This run uses the ASAP7 PDK with modified .lib files. The gates' delay, capacitance and power values were changed, so the results differ from those of the original ASAP7. The other PDK files (.lef, .gds, wire RC) are unchanged.

## config.mk

```make
export PLATFORM = asap7
export DESIGN_NAME = prog_counter
export DESIGN_NICKNAME = d
export VERILOG_FILES = /design/src/rtl/prog_counter.sv
export SDC_FILE = /design/constraint.sdc
export NUM_CORES = 1
export LEC_CHECK = 0
export ABC_CLOCK_PERIOD_IN_PS = 250
export BC_NLDM_LIB_FILES = /design/modified/asap7sc7p5t_AO_RVT_FF_nldm_211120.lib /design/modified/asap7sc7p5t_INVBUF_RVT_FF_nldm_220122.lib /design/modified/asap7sc7p5t_OA_RVT_FF_nldm_211120.lib /design/modified/asap7sc7p5t_SIMPLE_RVT_FF_nldm_211120.lib /design/modified/asap7sc7p5t_SEQ_RVT_FF_nldm_220123.lib
export BUFFER_PORTS_ARGS = -buffer_cell BUFx2_ASAP7_75t_R
export CORE_UTILIZATION = 45
export CORNER = BC
export CTS_CLUSTER_DIAMETER = 50
export CTS_CLUSTER_SIZE = 24
export DETAILED_ROUTE_END_ITERATION = 16
export GPL_TIMING_DRIVEN = 0
export PLACE_DENSITY = 0.72
export SLEW_MARGIN = 10
export SYNTH_ARGS = -nofsm -noshare
export SYNTH_HDL_FRONTEND = slang
export SYNTH_SLANG_ARGS = --single-unit
export TNS_END_PERCENT = 5
```

## constraint.sdc

```tcl
# times in ps, capacitances in fF
create_clock -name clk -period 250 [get_ports clk]
set_input_delay 37.5 -clock clk [delete_from_list [all_inputs] [get_ports clk]]
set_output_delay 37.5 -clock clk [all_outputs]
set_load 5 [all_outputs]
```

## src/rtl/prog_counter.sv

```systemverilog
// Up/down counter with a runtime limit, prescaled enable, sync clear/load,
// and wrap or saturate at the limits. tick/tc are registered step strobes.
module prog_counter #(
    parameter int N        = 8,
    parameter int PRESCALE = 1,
    parameter int WRAP     = 1
) (
    input  logic         clk,
    input  logic         reset_n,
    input  logic         enable,
    input  logic         clear,
    input  logic         load,
    input  logic [N-1:0] load_value,
    input  logic         dir,
    input  logic [N-1:0] max_count,
    output logic [N-1:0] count,
    output logic         tick,
    output logic         tc
);

    localparam int PW = (PRESCALE > 1) ? $clog2(PRESCALE) : 1;
    localparam logic [PW-1:0] P_LAST = PW'(PRESCALE - 1);

    logic [PW-1:0] pre;
    logic          step;
    logic          at_term;
    logic [N-1:0]  next_count;

    always_comb begin
        step       = enable && (pre == P_LAST);
        at_term    = 1'b0;
        next_count = count;
        if (dir) begin
            // a count above the limit is treated as terminal and clamped/wrapped
            at_term    = (count >= max_count);
            next_count = at_term ? ((WRAP != 0) ? '0 : max_count) : count + N'(1);
        end else begin
            at_term    = (count == '0);
            next_count = at_term ? ((WRAP != 0) ? max_count : '0) : count - N'(1);
        end
    end

    always_ff @(posedge clk or negedge reset_n) begin
        if (!reset_n) begin
            count <= '0;
            pre   <= '0;
            tick  <= 1'b0;
            tc    <= 1'b0;
        end else if (clear) begin
            count <= '0;
            pre   <= '0;
            tick  <= 1'b0;
            tc    <= 1'b0;
        end else if (load) begin
            count <= load_value;
            pre   <= '0;
            tick  <= 1'b0;
            tc    <= 1'b0;
        end else if (enable) begin
            if (step) begin
                count <= next_count;
                pre   <= '0;
                tick  <= 1'b1;
                tc    <= at_term;
            end else begin
                pre   <= pre + PW'(1);
                tick  <= 1'b0;
                tc    <= 1'b0;
            end
        end else begin
            tick <= 1'b0;
            tc   <= 1'b0;
        end
    end

endmodule
```

## asap7_excerpts/config.mk

```make
# From asap7/config.mk (excerpt)
# The design's config.mk overrides what is set with ?=.
export DONT_USE_CELLS          = *x1p*_ASAP7* *xp*_ASAP7*
export DONT_USE_CELLS          += SDF* ICG*
export PLACE_DENSITY ?= 0.60
export MIN_ROUTING_LAYER       ?= M2
export MIN_CLK_ROUTING_LAYER   ?= M4
export MAX_ROUTING_LAYER       ?= M7
```

## asap7_excerpts/tech.lef

```lef
# From asap7/lef/asap7_tech_1x_201209.lef (excerpt)
LAYER M1
  TYPE ROUTING ;
  DIRECTION VERTICAL ;
  PITCH 0.036 ;
  WIDTH 0.018 ;
END M1
LAYER M2
  TYPE ROUTING ;
  DIRECTION HORIZONTAL ;
  WIDTH 0.018 ;
  PITCH 0.045 0.036 ;
END M2
LAYER M3
  TYPE ROUTING ;
  DIRECTION VERTICAL ;
  PITCH 0.036 ;
  WIDTH 0.018 ;
END M3
LAYER M4
  TYPE ROUTING ;
  DIRECTION HORIZONTAL ;
  PITCH 0.048 ;
  WIDTH 0.024 ;
END M4
LAYER M5
  TYPE ROUTING ;
  DIRECTION VERTICAL ;
  PITCH 0.048 ;
  WIDTH 0.024 ;
END M5
LAYER M6
  TYPE ROUTING ;
  DIRECTION HORIZONTAL ;
  PITCH 0.064 ;
  WIDTH 0.032 ;
END M6
LAYER M7
  TYPE ROUTING ;
  DIRECTION VERTICAL ;
  PITCH 0.064 ;
  WIDTH 0.032 ;
  TYPE ROUTING ;
  DIRECTION VERTICAL ;
END M7
# From asap7/lef/asap7sc7p5t_28_R_1x_220121a.lef (excerpt)
SITE asap7sc7p5t
  CLASS CORE ;
  SIZE 0.054 BY 0.270 ;
END asap7sc7p5t
```

## asap7_excerpts/setRC.tcl

```tcl
# From asap7/setRC.tcl (excerpt)
# kohm/um and fF/um, for estimates until the routed wires are extracted.
set_layer_rc -layer M2 -resistance 4.62311E-02 -capacitance 1.84542E-01
set_layer_rc -layer M3 -resistance 3.63251E-02 -capacitance 1.53955E-01
set_layer_rc -layer M4 -resistance 2.03083E-02 -capacitance 1.89434E-01
set_layer_rc -layer M5 -resistance 1.93005E-02 -capacitance 1.71593E-01
set_layer_rc -layer M6 -resistance 1.18619E-02 -capacitance 1.76146E-01
set_layer_rc -layer M7 -resistance 1.25311E-02 -capacitance 1.47030E-01
set_wire_rc -signal -resistance 3.23151E-02 -capacitance 1.73323E-01
set_wire_rc -clock -resistance 5.13971E-02 -capacitance 1.44549E-01
```

## asap7_excerpts/modified/cells.lib

```liberty
/* modified .lib: these are not the original PDK's values */
/* Excerpt of the modified library that the flow read. It holds, for a selection of cell families,
   the type with the most instances after synthesis of run 1. It also covers part of the worst setup
   path after layout of run 1. Delay tables are given for some arcs of that path, cut to the rows
   and columns near its slews and loads. Where several tables fit an arc's edges, the slowest sets
   its delay; tables that set no delay on this path are left out. The other tables are samples, cut
   to their first index points. All files have the units and conditions of the first. Other cells,
   attributes and tables are omitted. */
/* /design/modified/asap7sc7p5t_AO_RVT_FF_nldm_211120.lib (modified) */
library (asap7sc7p5t_AO_RVT_FF_nldm_211120) {
  delay_model : table_lookup;
  capacitive_load_unit (1,ff);
  leakage_power_unit : "1pW";
  time_unit : "1ps";
  voltage_unit : "1V";
  input_threshold_pct_fall : 50;
  input_threshold_pct_rise : 50;
  nom_voltage : 0.77;
  output_threshold_pct_fall : 50;
  output_threshold_pct_rise : 50;
  slew_lower_threshold_pct_fall : 10;
  slew_lower_threshold_pct_rise : 10;
  slew_upper_threshold_pct_fall : 90;
  slew_upper_threshold_pct_rise : 90;
  lu_table_template (delay_template_7x7_x1) {
    variable_1 : input_net_transition;
    variable_2 : total_output_net_capacitance;
  }
  power_lut_template (power_template_7x7_x1) {
    variable_1 : input_transition_time;
    variable_2 : total_output_net_capacitance;
  }
  cell (AO21x1_ASAP7_75t_R) {
    area : 0.08748;
    leakage_power () {
      value : 68.8927;
    }
    pin (Y) {
      direction : output;
      function : "(A1 * A2) + (B)";
      timing () {
        related_pin : "B";
        timing_sense : positive_unate;
        timing_type : combinational;
        when : "(!A1 * A2)";
        cell_fall (delay_template_7x7_x1) {
          index_1 ("5, 10");
          index_2 ("0.72, 1.44");
          values ( \
            "20.0811, 23.0063", \
            "21.5749, 24.5024" \
          );
        }
      }
      internal_power () {
        related_pin : "B";
        when : "(!A1 * !A2)";
        rise_power (power_template_7x7_x1) {
          index_1 ("5, 10");
          index_2 ("0.72, 1.44");
          values ( \
            "0.129546, 0.13564", \
            "0.123325, 0.12834" \
          );
        }
      }
    }
    pin (A1) {
      direction : input;
      capacitance : 0.409205;
    }
    pin (A2) {
      direction : input;
      capacitance : 0.418554;
    }
    pin (B) {
      direction : input;
      capacitance : 0.418746;
    }
  }
}
/* /design/modified/asap7sc7p5t_INVBUF_RVT_FF_nldm_220122.lib (modified) */
library (asap7sc7p5t_INVBUF_RVT_FF_nldm_211120) {
  lu_table_template (delay_template_7x7_x1) {
    variable_1 : input_net_transition;
    variable_2 : total_output_net_capacitance;
  }
  cell (BUFx3_ASAP7_75t_R) {
    area : 0.08748;
    pin (Y) {
      direction : output;
      function : "A";
      timing () {
        related_pin : "A";
        timing_sense : positive_unate;
        timing_type : combinational;
        cell_rise (delay_template_7x7_x1) {
          index_1 ("5, 10, 20");
          index_2 ("2.88, 5.76");
          values ( \
            "10.882, 13.2582", \
            "12.1176, 14.4848", \
            "14.3459, 16.7234" \
          );
        }
      }
    }
    pin (A) {
      direction : input;
      capacitance : 0.492394;
    }
  }
  cell (BUFx6f_ASAP7_75t_R) {
    area : 0.1458;
    leakage_power () {
      value : 206.135;
    }
    pin (Y) {
      direction : output;
      function : "A";
    }
    pin (A) {
      direction : input;
      capacitance : 0.946544;
    }
  }
  cell (INVx1_ASAP7_75t_R) {
    area : 0.04374;
    leakage_power () {
      value : 41.0964;
    }
    pin (Y) {
      direction : output;
      function : "!A";
      timing () {
        related_pin : "A";
        timing_sense : negative_unate;
        timing_type : combinational;
        cell_rise (delay_template_7x7_x1) {
          index_1 ("5, 10, 20");
          index_2 ("0.72, 1.44");
          values ( \
            "5.3025, 7.31871", \
            "6.81146, 9.03558", \
            "8.94693, 11.9012" \
          );
        }
      }
    }
    pin (A) {
      direction : input;
      capacitance : 0.635856;
    }
  }
}
/* /design/modified/asap7sc7p5t_OA_RVT_FF_nldm_211120.lib (modified) */
library (asap7sc7p5t_OA_RVT_FF_nldm_211120) {
  lu_table_template (delay_template_7x7_x1) {
    variable_1 : input_net_transition;
    variable_2 : total_output_net_capacitance;
  }
  cell (OA21x2_ASAP7_75t_R) {
    area : 0.10206;
    leakage_power () {
      value : 116.025;
    }
    pin (Y) {
      direction : output;
      function : "(A1 * B) + (A2 * B)";
      timing () {
        related_pin : "A1";
        timing_sense : positive_unate;
        timing_type : combinational;
        cell_rise (delay_template_7x7_x1) {
          index_1 ("5, 10");
          index_2 ("1.44, 2.88, 5.76");
          values ( \
            "15.6223, 18.15, 22.4796", \
            "17.0821, 19.6103, 23.9366" \
          );
        }
      }
    }
    pin (A1) {
      direction : input;
      capacitance : 0.51942;
    }
    pin (A2) {
      direction : input;
      capacitance : 0.544732;
    }
    pin (B) {
      direction : input;
      capacitance : 0.53451;
    }
  }
}
/* /design/modified/asap7sc7p5t_SIMPLE_RVT_FF_nldm_211120.lib (modified) */
library (asap7sc7p5t_SIMPLE_RVT_FF_nldm_250407) {
  lu_table_template (delay_template_7x7) {
    variable_1 : input_net_transition;
    variable_2 : total_output_net_capacitance;
  }
  power_lut_template (power_template_7x7) {
    variable_1 : input_transition_time;
    variable_2 : total_output_net_capacitance;
  }
  cell (AND2x2_ASAP7_75t_R) {
    area : 0.08748;
    cell_leakage_power : 145.309;
    leakage_power () {
      value : 145.309;
    }
    pin (Y) {
      direction : output;
      function : "(A * B)";
    }
    pin (A) {
      direction : input;
      capacitance : 0.395869;
    }
    pin (B) {
      direction : input;
      capacitance : 0.403908;
    }
  }
  cell (AND5x2_ASAP7_75t_R) {
    area : 0.2916;
    pin (Y) {
      direction : output;
      function : "(A * B * C * D * E)";
      timing () {
        related_pin : "D";
        timing_sense : positive_unate;
        timing_type : combinational;
        cell_rise (delay_template_7x7) {
          index_1 ("5, 10");
          index_2 ("5.76, 11.52, 23.04");
          values ( \
            "49.2699, 61.7983, 84.1007", \
            "50.6743, 63.1924, 85.5254" \
          );
        }
      }
    }
    pin (A) {
      direction : input;
      capacitance : 0.760641;
    }
    pin (B) {
      direction : input;
      capacitance : 0.72702;
    }
    pin (C) {
      direction : input;
      capacitance : 0.749273;
    }
    pin (D) {
      direction : input;
      capacitance : 0.725963;
    }
    pin (E) {
      direction : input;
      capacitance : 0.717759;
    }
  }
  cell (MAJx2_ASAP7_75t_R) {
    area : 0.13122;
    cell_leakage_power : 201.222;
    leakage_power () {
      value : 201.222;
    }
    pin (Y) {
      direction : output;
      function : "(A * B) + (A * C) + (B * C)";
      timing () {
        related_pin : "A";
        timing_sense : positive_unate;
        timing_type : combinational;
        cell_rise (delay_template_7x7) {
          index_1 ("5, 10, 20");
          index_2 ("1.44, 2.88");
          values ( \
            "23.4441, 27.0712", \
            "25.4817, 29.1032", \
            "29.5123, 33.123" \
          );
        }
      }
    }
    pin (A) {
      direction : input;
      capacitance : 0.495067;
    }
    pin (B) {
      direction : input;
      capacitance : 0.938025;
    }
    pin (C) {
      direction : input;
      capacitance : 0.807795;
    }
  }
  cell (NAND2x1_ASAP7_75t_R) {
    area : 0.08748;
    cell_leakage_power : 60.6089;
    leakage_power () {
      value : 60.6089;
    }
    pin (Y) {
      direction : output;
      function : "(!A) + (!B)";
      timing () {
        related_pin : "A";
        timing_sense : negative_unate;
        timing_type : combinational;
        cell_rise (delay_template_7x7) {
          index_1 ("5, 10");
          index_2 ("0.72, 1.44");
          values ( \
            "7.83249, 9.85477", \
            "9.48792, 11.5223" \
          );
        }
      }
    }
    pin (A) {
      direction : input;
      capacitance : 0.906343;
    }
    pin (B) {
      direction : input;
      capacitance : 0.907662;
    }
  }
  cell (NOR2x1_ASAP7_75t_R) {
    area : 0.08748;
    cell_leakage_power : 73.3966;
    leakage_power () {
      value : 73.3966;
    }
    pin (Y) {
      direction : output;
      function : "(!A * !B)";
      timing () {
        related_pin : "A";
        timing_sense : negative_unate;
        timing_type : combinational;
        cell_fall (delay_template_7x7) {
          index_1 ("5, 10");
          index_2 ("0.72, 1.44");
          values ( \
            "7.2452, 9.10095", \
            "8.81357, 10.6877" \
          );
        }
      }
    }
    pin (A) {
      direction : input;
      capacitance : 0.91513;
    }
    pin (B) {
      direction : input;
      capacitance : 0.92752;
    }
  }
  cell (OR3x1_ASAP7_75t_R) {
    area : 0.08748;
    cell_leakage_power : 119.403;
    leakage_power () {
      value : 119.403;
    }
    pin (Y) {
      direction : output;
      function : "(A) + (B) + (C)";
      timing () {
        related_pin : "A";
        timing_sense : positive_unate;
        timing_type : combinational;
        cell_rise (delay_template_7x7) {
          index_1 ("5, 10");
          index_2 ("0.72, 1.44");
          values ( \
            "8.18813, 9.8942", \
            "9.3416, 11.0498" \
          );
        }
      }
    }
    pin (A) {
      direction : input;
      capacitance : 0.627547;
    }
    pin (B) {
      direction : input;
      capacitance : 0.58866;
    }
    pin (C) {
      direction : input;
      capacitance : 0.620417;
    }
  }
  cell (TIEHIx1_ASAP7_75t_R) {
    area : 0.04374;
    cell_leakage_power : 1.19349;
    leakage_power () {
      value : 1.19349;
    }
    pin (H) {
      direction : output;
      function : "1";
    }
  }
  cell (XNOR2x2_ASAP7_75t_R) {
    area : 0.16038;
    cell_leakage_power : 169.802;
    leakage_power () {
      value : 169.802;
    }
    pin (Y) {
      direction : output;
      function : "(A * B) + (!A * !B)";
      timing () {
        related_pin : "A";
        timing_sense : non_unate;
        timing_type : combinational;
        cell_rise (delay_template_7x7) {
          index_1 ("5, 10, 20");
          index_2 ("1.44, 2.88, 5.76");
          values ( \
            "15.5515, 17.252, 20.3051", \
            "16.418, 18.1226, 21.1727", \
            "17.9347, 19.6371, 22.695" \
          );
        }
      }
      internal_power () {
        related_pin : "B";
        rise_power (power_template_7x7) {
          index_1 ("5, 10, 20");
          index_2 ("1.44, 2.88, 5.76");
          values ( \
            "1.3197, 1.34052, 1.3582", \
            "1.30709, 1.32667, 1.34543", \
            "1.29945, 1.31942, 1.33835" \
          );
        }
      }
    }
    pin (A) {
      direction : input;
      capacitance : 0.822502;
    }
    pin (B) {
      direction : input;
      capacitance : 0.770898;
    }
  }
}
/* /design/modified/asap7sc7p5t_SEQ_RVT_FF_nldm_220123.lib (modified) */
library (asap7sc7p5t_SEQ_RVT_FF_nldm_220123) {
  lu_table_template (delay_template_7x7) {
    variable_1 : input_net_transition;
    variable_2 : total_output_net_capacitance;
  }
  power_lut_template (passive_power_template_7x1) {
    variable_1 : input_transition_time;
  }
  cell (DFFASRHQNx1_ASAP7_75t_R) {
    area : 0.37908;
    leakage_power () {
      value : 305.074;
    }
    pin (QN) {
      direction : output;
      function : "IQN";
      timing () {
        related_pin : "CLK";
        timing_sense : non_unate;
        timing_type : rising_edge;
        cell_rise (delay_template_7x7) {
          index_1 ("10, 20");
          index_2 ("0.72, 1.44");
          values ( \
            "49.9967, 54.6013", \
            "53.5168, 58.122" \
          );
        }
      }
    }
    pin (CLK) {
      direction : input;
      capacitance : 0.392459;
      internal_power () {
        when : "(!D * !RESETN * !SETN * !QN)";
        rise_power (passive_power_template_7x1) {
          index_1 ("5, 10");
          values ( \
            "0.444885, 0.438448" \
          );
        }
      }
    }
    pin (D) {
      direction : input;
      capacitance : 0.486275;
    }
    pin (RESETN) {
      direction : input;
      capacitance : 0.626269;
    }
    pin (SETN) {
      direction : input;
      capacitance : 0.908279;
    }
    ff (IQN,IQNN) {
      clear : "!SETN";
      clocked_on : "CLK";
      next_state : "!D";
      preset : "!RESETN";
    }
  }
}
```

# results with the modified .lib
== The excerpt's cells in the synthesized netlist of run 1 ==
{| class="wikitable"
|+ Cells by type
! library cell !! count !! total area (µm²)
|-
| INVx1 || 15 || 0.656
|-
| AO21x1 || 12 || 1.050
|-
| DFFASRHQNx1 || 11 || 4.170
|-
| AND2x2 || 11 || 0.962
|-
| OA21x2 || 8 || 0.816
|-
| XNOR2x2 || 7 || 1.123
|-
| BUFx6f || 7 || 1.021
|-
| OR3x1 || 7 || 0.612
|-
| NOR2x1 || 6 || 0.525
|-
| BUFx3 || 5 || 0.437
|-
| MAJx2 || 2 || 0.262
|-
| AND5x2 || 1 || 0.292
|-
| NAND2x1 || 1 || 0.087
|-
| TIEHIx1 || 1 || 0.044
|-
| types not in the excerpt (20) || 45 || 5.468
|-
| total || 139 || 17.525
|}

== Slew, load and delay along the final worst setup path of run 1 ==
With extracted wires. A load is pins plus wire; the timer also models wire resistance, so a delay can differ from the table's value at that load.

* Kind: reg-to-reg
* Clock arrival at the launching flip-flop: 22.8 ps

{| class="wikitable"
|+ Arc by arc
! library cell !! pins !! edge in and out !! wire delay to the input (ps) !! input slew (ps) !! fanout !! load capacitance (fF) !! cell delay (ps) !! output arrival (ps)
|-
| DFFASRHQNx1 || CLK -> QN || rise -> rise || 0.0 || 12.0 || 1 || 0.56 || 49.7 || 72.5
|-
| BUFx3 || A -> Y || rise -> rise || 0.0 || 15.6 || 4 || 3.07 || 13.3 || 85.8
|-
| AND5x2 || D -> Y || rise -> rise || 0.7 || 8.4 || 4 || 2.86 || 43.8 || 130.3
|-
| AND4x1 || B -> Y || rise -> rise || 0.4 || 22.3 || 1 || 1.04 || 34.3 || 165.0
|-
| BUFx6f || A -> Y || rise -> rise || 0.1 || 17.0 || 8 || 5.84 || 13.0 || 178.0
|-
| NOR2x1 || A -> Y || rise -> fall || 1.2 || 8.8 || 1 || 0.52 || 7.9 || 187.1
|-
| AO21x1 || B -> Y || fall -> fall || 0.0 || 7.8 || 1 || 0.58 || 20.3 || 207.5
|-
| AO221x1 || B1 -> Y || fall -> fall || 0.1 || 8.6 || 1 || 0.47 || 25.4 || 232.9
|-
| AO22x1 || B2 -> Y || fall -> fall || 0.0 || 10.3 || 1 || 0.66 || 24.7 || 257.7
|-
| BUFx2 || A -> Y || fall -> fall || 0.1 || 10.9 || 1 || 0.54 || 11.4 || 269.2
|}

* Data arrival time: 269.2 ps
* Data required time: 270.3 ps
* Setup slack: 1.1 ps

# results with the modified .lib
==> results of run 1 <==
worst reg2reg max path, delay by kind of cell (launching register included):
kind | cells | stage delay [ps]
flip-flops | 1 | 50
AND/OR/NAND/NOR | 3 | 88
buffers and inverters | 3 | 38
AO/OA/AOI/OAI | 3 | 71
registers in the layout, indices dropped and copies added, names as in the netlist:
name / flops
pre: 1
tc: 1
count: 8
tick: 1
final cells by class:
type	instances	area, um^2	share of cell area (%)
buffer	16	1.79	8.09
clock buffer	4	0.292	1.32
inverter	15	0.656	2.96
multi-input combinational	95	10.8	48.9
sequential	11	4.17	18.8
tap	44	1.28	5.79
tie	11	0.481	2.17
timing repair buffer	35	2.64	11.9
through the flow:
| stage | util (%) | instances | area, um^2 |
|---|---|---|---|
| floorplan | - | 149 | 18.0 |
| global placement | 57.9 | 222 | 21.4 |
| detailed placement | 57.9 | 222 | 21.4 |
| CTS | 60.1 | 231 | 22.2 |
| global route | 60.1 | 231 | 22.2 |
| finish | 60.1 | 231 | 22.2 |
logic make-up after synthesis:
family / after synthesis / synth area share (%)
flip-flops: 11 / 23.8
buffers and inverters: 32 / 14.4
AND/OR/NAND/NOR: 39 / 21.6
XOR/XNOR: 9 / 8.24
adder cells (fa/ha/maj): 2 / 1.50
AO/OA/AOI/OAI: 45 / 30.2
other: 1 / 0.250
what timing repair did:
action                     CTS  global route
setup buffers                5             1
resized for setup            2             0
pin swaps                    2             5
setup endpoints to repair    4             4
layer usage:
layer	vias to the layer above	part of all wire, %
M1	571	-
M2	785	37
M3	90	47
M4	18	10
M5	0	5.0
M6	0	0
M7	-	0
Yosys cell counts, types with 2 or more instances:
cell | count | area (um^2)
AND3x1 | 5 | 0.437
INVx1 | 15 | 0.656
OA21x2 | 8 | 0.816
AOI211x1 | 2 | 0.350
OA22x2 | 2 | 0.292
AO21x1 | 12 | 1.05
OR4x1 | 2 | 0.204
AO221x1 | 5 | 0.729
OAI21x1 | 5 | 0.583
DFFASRHQNx1 | 11 | 4.17
AND4x1 | 2 | 0.204
XNOR2x2 | 7 | 1.12
OR3x1 | 7 | 0.612
AO22x1 | 5 | 0.656
BUFx2 | 4 | 0.292
AND2x2 | 11 | 0.962
MAJx2 | 2 | 0.262
XOR2x2 | 2 | 0.321
BUFx6f | 7 | 1.02
OA211x2 | 2 | 0.233
NOR2x1 | 6 | 0.525
BUFx3 | 5 | 0.437
power by group:
group / leakage, nW / internal (mW) / total (mW) / switching, mW
Sequential: 1.86 / 0.0658 / 0.0672 / 0.00147
Combinational: 12.6 / 0.107 / 0.166 / 0.0587
Clock: 0.137 / 0.0362 / 0.0563 / 0.0201
path summary, 6_finish.rpt:
check / startpoint / endpoint / slack (ps) / depth (start not counted)
max: count[3] / count[1] / 1 / 9
min: reset_n / count[5] / 2 / 1
max reg2reg: count[3] / count[1] / 1 / 9
min reg2reg: pre / pre / 50 / 2
max in group asynchronous: reset_n / count[2] / 235 / 1
min in group clk: enable / pre / 20 / 3
==> qor.log, run 1 <==
qor: clock_network.clock_latency 23 ps
qor: global_route.globalRouteTotalUtil 7.06%
qor: logic_synthesis.synth.cell_area 17.5 um^2
qor: final_layout.final_common_cell BUFx2
qor: placed_design.io_buffer_count 29
qor: timing.finalClockSkew 1.08 ps
qor: flow_run.cap_viol_max_count 0
qor: timing.max_freq 4.02 GHz
qor: routing.avgViaCountPerCell 6.34
qor: logic_synthesis.yosysWarningCount 1
qor: timing.max-slew-margin-rel 88.1%
qor: routing.drt_iter0_drc 20
qor: global_route.global_route_wire_length_before_repair 605 um
qor: timing.rsz0062_at_grt yes
qor: critical_path.critical_path.cell_chain BUFx3 > AND5x2 > AND4x1 > BUFx6f > NOR2x1 > AO21x1 > AO221x1 > AO22x1 > BUFx2
qor: clock_network.cts_tree built
qor: timing.setup-violations-final 0
qor: critical_path.critPathSlowestCell DFFASRHQNx1
qor: critical_path.timing.critical_path.fanout_max 8
qor: routing.remaining_drc_errors 0
qor: timing.fin_ws 1.10 ps
qor: routing.vias 1464
qor: critical_path.critPathCaptureType flip-flop
qor: timing.report.final.slew_viol_count 0
qor: logic_synthesis.syn_inst 139
qor: clock_network.cts.sinks 11
qor: final_layout.fraction_of_layout_instances_using_a_drive_strength_above_1 50.3%
qor: critical_path.startpoint_type flip-flop
qor: critical_path.timing.critical_path.max_delay_family simple AND/OR/NAND/NOR gates
qor: die.chipHeight 8.24 um
qor: placed_design.dp_slack -7.01 ps
qor: logic_synthesis.yosysSeqAreaShare 23.8%
qor: pwr.powerDensity 13100 mW/mm^2
qor: routing.detail-route-antenna-nets 0
qor: routing.firstDrtPassIters 2
qor: critical_path.cp.buffers_inverters 3
qor: final_layout.finish.net_count 210
qor: clock_network.numCtsBuffers 3
qor: routing.drt_wl_total 377 um
qor: timing.worst_hold_slack 2.35 ps
qor: pwr.ir_worst_vdd 3180 uV
qor: die.row_count 22
qor: global_route.globalRoutem4Util 2.46%
qor: die.num_io_pins 32
qor: die.die_area 67.9 um^2
qor: logic_synthesis.yosysUniqueCellTypes 34
qor: timing.max_slew.worst_pin.slew 38.0 ps
qor: die.design.core.area 36.9 um^2
qor: routing.m2Wirelength 140 um
qor: global_route.grt_pass1_vias 1402
qor: clock_network.cts_max_path_buffers 2
qor: timing.finalCriticalPeriod 249 ps
qor: timing.setup_total_negative_slack 0 ps
qor: global_route.fraction_of_m2_tracks_used_by_global_routing 14.9%
qor: logic_synthesis.synth.ff_latch_count 11
qor: global_route.grt_start_max_net_pins 12
qor: clock_network.cts.reportedPaths.clkPinSlew 12 ps
qor: clock_network.holdBufCountCts 0
qor: critical_path.delay_of_the_slowest_cell_on_the_worst_path 50 ps
qor: critical_path.critPathRequiredTime 270 ps
qor: final_layout.syn_to_final_growth 26.5%
qor: placed_design.place_congestion 0.465
qor: logic_synthesis.ys_async_sr_fraction 100%
qor: timing.hold_violations 0
qor: clock_network.clock_tree.htree_level_count 1
qor: final_layout.insertedDiodeCount 0
qor: clock_network.ctsRootBufferMaster BUFx2
qor: critical_path.critical_path_class reg2reg
qor: final_layout.filler_cell_count 202
qor: logic_synthesis.syn_area_per_cell 0.126 um^2
qor: die.dieWidth 8.24 um
qor: timing.final_min_period_over_clock_period 99.6%
qor: min_path.worst_hold_class in2async
qor: routing.routed_length_on_m4 39 um
qor: global_route.grt-busiest-layer M2
qor: pwr.design_power_total 289 uW
qor: final_layout.most-common-layout-cells BUFx2, INVx1, AO21x1
qor: pwr.leakage 14.6 nW
qor: logic_synthesis.synth-main-ff-cell DFFASRHQNx1
qor: critical_path.crit_arrival 269 ps
qor: global_route.global_route.overflow_total 0
qor: placed_design.detailedPlacementHpwl 286 um
qor: routing.wire_per_inst 1.63 um
qor: global_route.grtUsagem3 14.1%
qor: outcome.status complete, no violations
qor: routing.routed-wl-m3 177 um
qor: die.initial_utilization 47.5%
No activity file was read; power rests on OpenSTA's default activity.
==> run 2: changes to the inputs <==
- CORE_ASPECT_RATIO: default -> 1.75
- GPL_TIMING_DRIVEN: 0 -> default
# results with the modified .lib
==> run 2 against run 1 <==
Total power down 3.7%. Global-route usage up 0.44 points. Cell area down 2.0%. Flip-flop and latch count unchanged. Sequential power up 2%. Register-to-register slack better by 2 ps. Routed wire length up 9.5%. Non-clock buffer count down 5. Utilization down 2.4 points. Die area up 1.5%. Critical endpoint is now count[7]. Largest cell class unchanged.
==> qor.log, run 2 (synthesis gave the netlist of run 1 again) <==
qor: outcome.status complete, no violations
qor: routing.remaining_drc_errors 0
qor: min_path.worst_hold_class in2async
qor: critical_path.critPathRequiredTime 255 ps
qor: critical_path.critical_path.cell_chain AND5x2 > BUFx3 > AND2x2 > AND5x1 > OR3x1 > AO21x1 > AO22x1
qor: global_route.global_route.overflow_total 0
qor: timing.setup_total_negative_slack 0 ps
qor: global_route.grt_start_max_net_pins 14
qor: timing.finalCriticalPeriod 247 ps
qor: clock_network.numCtsBuffers 3
qor: routing.wire_per_inst 1.71 um
qor: clock_network.cts_tree built
qor: routing.drt_iter0_drc 39
qor: final_layout.most-common-layout-cells BUFx2, INVx1, BUFx3
qor: critical_path.delay_of_the_slowest_cell_on_the_worst_path 59 ps
qor: final_layout.syn_to_final_growth 23.9%
qor: final_layout.multi_input_comb_area 10.8 um^2
qor: placed_design.place_congestion 0.544
qor: critical_path.startpoint_type flip-flop
qor: pwr.net-switching-power 81.6 uW
qor: final_layout.filler_cell_count 239
qor: critical_path.crit_arrival 253 ps
qor: routing.firstDrtPassIters 4
qor: clock_network.cts_max_path_buffers 2
qor: final_layout.final_common_cell BUFx2
qor: die.initial_utilization 46.6%
qor: global_route.global_route_wire_length_before_repair 623 um
qor: routing.m2Wirelength 122 um
qor: critical_path.timing.critical_path.fanout_max 5
qor: flow_run.cap_viol_max_count 0
qor: final_layout.finish.net_count 205
qor: die.die_area 68.9 um^2
qor: die.dieWidth 6.72 um
qor: critical_path.critPathSlowestCell DFFASRHQNx1
qor: critical_path.worstSetupStartpoint count[3]
qor: critical_path.setup.worst_path.end count[7]
qor: timing.worst_hold_slack 0.190 ps
qor: timing.max_slew.worst_pin.slew 40.3 ps
qor: critical_path.critical_path_class reg2reg
qor: pwr.switching_share 29.3%
qor: timing.finalClockSkew 2.09 ps
qor: placed_design.detailedPlacementHpwl 346 um
qor: clock_network.clock_tree.htree_level_count 1
qor: timing.report.final.slew_viol_count 0
qor: die.chipHeight 10.3 um
qor: die.design.core.area 37.6 um^2
qor: die.num_io_pins 32
qor: clock_network.ctsRootBufferMaster BUFx2
qor: pwr.power.combinational.fraction 54.7%
qor: final_layout.largest_register_ffs 8
qor: routing.detail-route-antenna-nets 0
qor: timing.final_min_period_over_clock_period 98.9%
qor: clock_network.cts.reportedPaths.clkPinSlew 14 ps
qor: timing.rsz0062_at_grt no
qor: clock_network.clock_latency 24 ps
qor: pwr.p_int 197 uW
qor: clock_network.post_cts_resized 0
qor: critical_path.critPathCaptureType flip-flop
qor: pwr.power.share.sequential 24.7%
qor: final_layout.layout.core_utilization 57.7%
qor: placed_design.io_buffer_count 31
qor: timing.max-slew-margin-rel 87.4%
qor: pwr.powerDensity 12800 mW/mm^2
qor: routing.avgViaCountPerCell 6.02
qor: global_route.globalRouteTotalUtil 7.51%
qor: critical_path.worst-r2r-cell-count 7
qor: clock_network.cts.sinks 11
qor: critical_path.worst_r2r_startpoint count[3]
qor: timing.setup-violations-final 0
qor: pwr.design_power_total 279 uW
qor: critical_path.worst_r2r_endpoint count[7]
qor: global_route.grt_pass1_vias 1475
qor: final_layout.insertedDiodeCount 0
qor: final_layout.top_register count
qor: die.row_count 30
qor: timing.max_freq 4.04 GHz
qor: routing.vias 1457
qor: pwr.leakage 13.7 nW
qor: final_layout.final-seq-area 4.17 um^2
qor: pwr.ir_worst_vdd 3720 uV
qor: routing.routed-wl-m3 231 um
qor: critical_path.regToRegSetupSlack 3 ps
qor: pwr.power.share.clock 20.7%
qor: timing.hold_violations 0
qor: final_layout.fraction_of_layout_instances_using_a_drive_strength_above_1 48.9%
qor: routing.drt_wl_total 413 um
qor: routing.routed_length_on_m4 33 um
-- run 2: changes by cell type in the layout (fill, tap and decap cells not counted), sizes merged --
| cell | delta |
|---|---|
| BUF | -5 |
-- run 2: final cells by class --
cell class / instances / share of cell area [%]
Multi-Input combinational cell: 95 / 49.7
Sequential cell: 11 / 19.2
Timing Repair Buffer: 46 / 16.5
Tap cell: 60 / 8.06
Inverter: 15 / 3.02
Tie cell: 11 / 2.22
Clock buffer: 4 / 1.34
-- run 2: worst min path at each step --
stage / cells past startpoint / slack (ps) / startpoint / endpoint
4_1_cts: 1 / 2 / reset_n / count[3]
5_1_grt: 1 / 2 / reset_n / count[3]
2_1_floorplan: 0 / 16 / reset_n / count[0]
6_report: 1 / 0.2 / reset_n / count[5]
3_5_place_dp: 1 / 36 / reset_n / count[3]
3_3_place_gp: 1 / 36 / reset_n / count[3]
-- run 2: power by group through the flow --
| stage | sequential [mW] | combinational, mW | clock [mW] |
|---|---|---|---|
| global route | 0.0690 | 0.157 | 0.0594 |
| detailed placement | 0.0706 | 0.148 | 0 |
| floorplan | 0.0687 | 0.125 | 0 |
| finish | 0.0687 | 0.152 | 0.0575 |
| CTS | 0.0688 | 0.151 | 0.0571 |
| global placement | 0.0704 | 0.146 | 0 |
-- run 2: critical path, delay by kind of cell (launching register included) --
kind / cells / cell delay, ps
AO/OA/AOI/OAI: 2 / 33
AND/OR/NAND/NOR: 4 / 121
flip-flops: 1 / 59
buffers and inverters: 1 / 14
-- run 2: per-stage QoR --
step / cells / cell area (um^2) / worst slack [ps]
final: 242 / 21.7 / 2.66
after global placement: 236 / 21.2 / 6.51
after detailed placement: 236 / 21.2 / 1.61
after global routing: 242 / 21.7 / 1.03
after floorplan: 149 / 18.0 / 3.05
after CTS: 241 / 21.6 / 1.35
-- run 2: layer usage --
metal / part of all wire, % / global-route usage (%) / up-vias
M2: 30 / 13.0 / 796
M3: 56 / 17.5 / 76
M6: 0 / 0 / 0
M5: 6.1 / 3.36 / 0
M7: 0 / 0 / -
M4: 8.0 / 2.02 / 24
M1: - / - / 561
-- run 2: what timing repair did --
| item | in CTS | in global routing |
|---|---|---|
| hold buffers | 0 | 0 |
| setup buffers | 1 | 1 |
| setup endpoints to repair | 2 | 4 |
| pin swaps | 0 | 2 |
| hold endpoints to repair | 0 | 0 |
==> run 3: changes to the inputs <==
- CORE_MARGIN: default -> 3
# results with the modified .lib
==> run 3 against run 2 <==
Total power shrank 3.0%. Die area grew 120%. Flip-flop and latch count is the same. Cell count shrank 1.7%. Clock power shrank 11%. Cell area shrank 1.1%. Combinational power is essentially flat. Utilization grew 1.3 points. Sequential share of layout area grew 0.22 points. Hold slack gained 0.86 ps. Routed wire length grew 13%.
==> qor.log, run 3 (synthesis gave the netlist of run 1 again) <==
qor: outcome.status complete, no violations
qor: critical_path.critPathCaptureType flip-flop
qor: final_layout.finish.net_count 203
qor: clock_network.ctsRootBufferMaster BUFx2
qor: critical_path.startpoint_type flip-flop
qor: routing.vias 1466
qor: routing.firstDrtPassIters 4
qor: die.dieWidth 10.7 um
qor: critical_path.critPathRequiredTime 256 ps
qor: timing.max-slew-margin-rel 84.9%
qor: global_route.globalRouteTotalUtil 3.64%
qor: clock_network.clock_latency 23 ps
qor: clock_network.numCtsBuffers 3
qor: global_route.grt_start_max_net_pins 14
qor: clock_network.cts_tree built
qor: final_layout.largest_register_ffs 8
qor: timing.max_slew.worst_pin.slew 48.3 ps
qor: timing.finalClockSkew 1.39 ps
qor: pwr.leakage 13.5 nW
qor: clock_network.cts_max_path_buffers 2
qor: clock_network.cts.reportedPaths.clkPinSlew 13 ps
qor: timing.setup_total_negative_slack 0 ps
qor: timing.final_min_period_over_clock_period 98.5%
qor: final_layout.syn_to_final_growth 22.5%
qor: timing.worst_hold_slack 1.05 ps
qor: final_layout.fraction_of_layout_instances_using_a_drive_strength_above_1 48.3%
qor: die.die_area 153 um^2
qor: final_layout.layout.core_utilization 59.0%
qor: global_route.global_route.overflow_total 0
qor: clock_network.cts.sinks 11
qor: routing.avgViaCountPerCell 6.16
qor: critical_path.critical_path_class reg2reg
qor: global_route.global_route_wire_length_before_repair 707 um
qor: global_route.grt_pass1_vias 1415
qor: final_layout.top_register count
qor: die.num_io_pins 32
qor: final_layout.final_common_cell BUFx2
qor: timing.report.final.slew_viol_count 0
qor: critical_path.timing.critical_path.fanout_max 5
qor: timing.finalCriticalPeriod 246 ps
qor: placed_design.io_buffer_count 31
qor: clock_network.post_cts_resized 0
qor: routing.remaining_drc_errors 0
qor: timing.setup-violations-final 0
qor: final_layout.layoutNonFillerInstCount 238
qor: critical_path.crit_arrival 253 ps
qor: min_path.worst_hold_class in2async
qor: routing.wire_per_inst 1.96 um
qor: die.chipHeight 14.3 um
qor: timing.hold_violations 0
qor: flow_run.cap_viol_max_count 0
qor: timing.max_freq 4.06 GHz
qor: pwr.ir_worst_vdd 3640 uV
qor: placed_design.place_inst 230
qor: die.row_count 29
qor: placed_design.detailedPlacementHpwl 404 um
qor: final_layout.most-common-layout-cells BUFx2, INVx1, BUFx3
qor: timing.rsz0062_at_grt yes
qor: routing.detail-route-antenna-nets 0
qor: pwr.powerDensity 12600 mW/mm^2
qor: routing.drt_wl_total 467 um
qor: clock_network.clock_tree.htree_level_count 1
qor: placed_design.place_congestion 0.513
qor: die.initial_utilization 48.2%
qor: final_layout.insertedDiodeCount 0
qor: die.design.core.area 36.4 um^2
qor: routing.drt_iter0_drc 44
## run 3: worst max-delay path, stage by stage, from the launching register on
cell and delay, ps:
DFFASRHQNx1 50, BUFx3 13, AND5x2 45, AND2x2 30, AND5x1 42, OR3x1 12, AO21x1 14, AO22x1 22
## run 3: path summary, 6_finish.rpt
kind / endpoint / depth (start not counted) / start / slack, ps
min in group clk: pre / 3 / enable / 20
max in group asynchronous: count[2] / 1 / reset_n / 236
worst min-delay path: count[7] / 1 / reset_n / 1
worst max-delay path: count[7] / 7 / count[0] / 4
worst min register to register: pre / 2 / pre / 49
worst max register to register: count[7] / 7 / count[0] / 4
## run 3: what timing repair did
item / in CTS / in global routing
setup buffers: 0 / 4
hold buffers: 0 / 0
setup endpoints to repair: 0 / 4
## run 3: stage by stage
step           worst slack (ps)  instance area (um^2)  total power [mW]
2_1_floorplan              3.05                  18.0             0.194
5_1_grt                   -4.24                  21.5             0.278
4_1_cts                  0.0478                  21.1             0.263
6_report                   3.78                  21.5             0.270
3_3_place_gp               6.52                  20.8             0.211
3_5_place_dp               2.53                  20.8             0.213
## run 3: cell type report
type	instances	area, um^2
clock buffers	3	0.219
clock inverters	1	0.0583
fillers	228	14.9
inverters	15	0.656
multi-input cells	95	10.8
flip-flops and latches	11	4.17
well taps	58	1.69
tie cells	11	0.481
repair buffers	44	3.40
## run 3: where the power goes
part | switching, mW | internal [mW]
clock network | 0.0220 | 0.0289
logic | 0.0580 | 0.0928
registers | 0.00283 | 0.0657
## run 3: metal layers
layer  GRT usage [%]  wire [um]
M2              6.33        141
M3              7.61        236
M4              1.23         47
M5              2.43         42
M6                 0          0
M7                 0          0
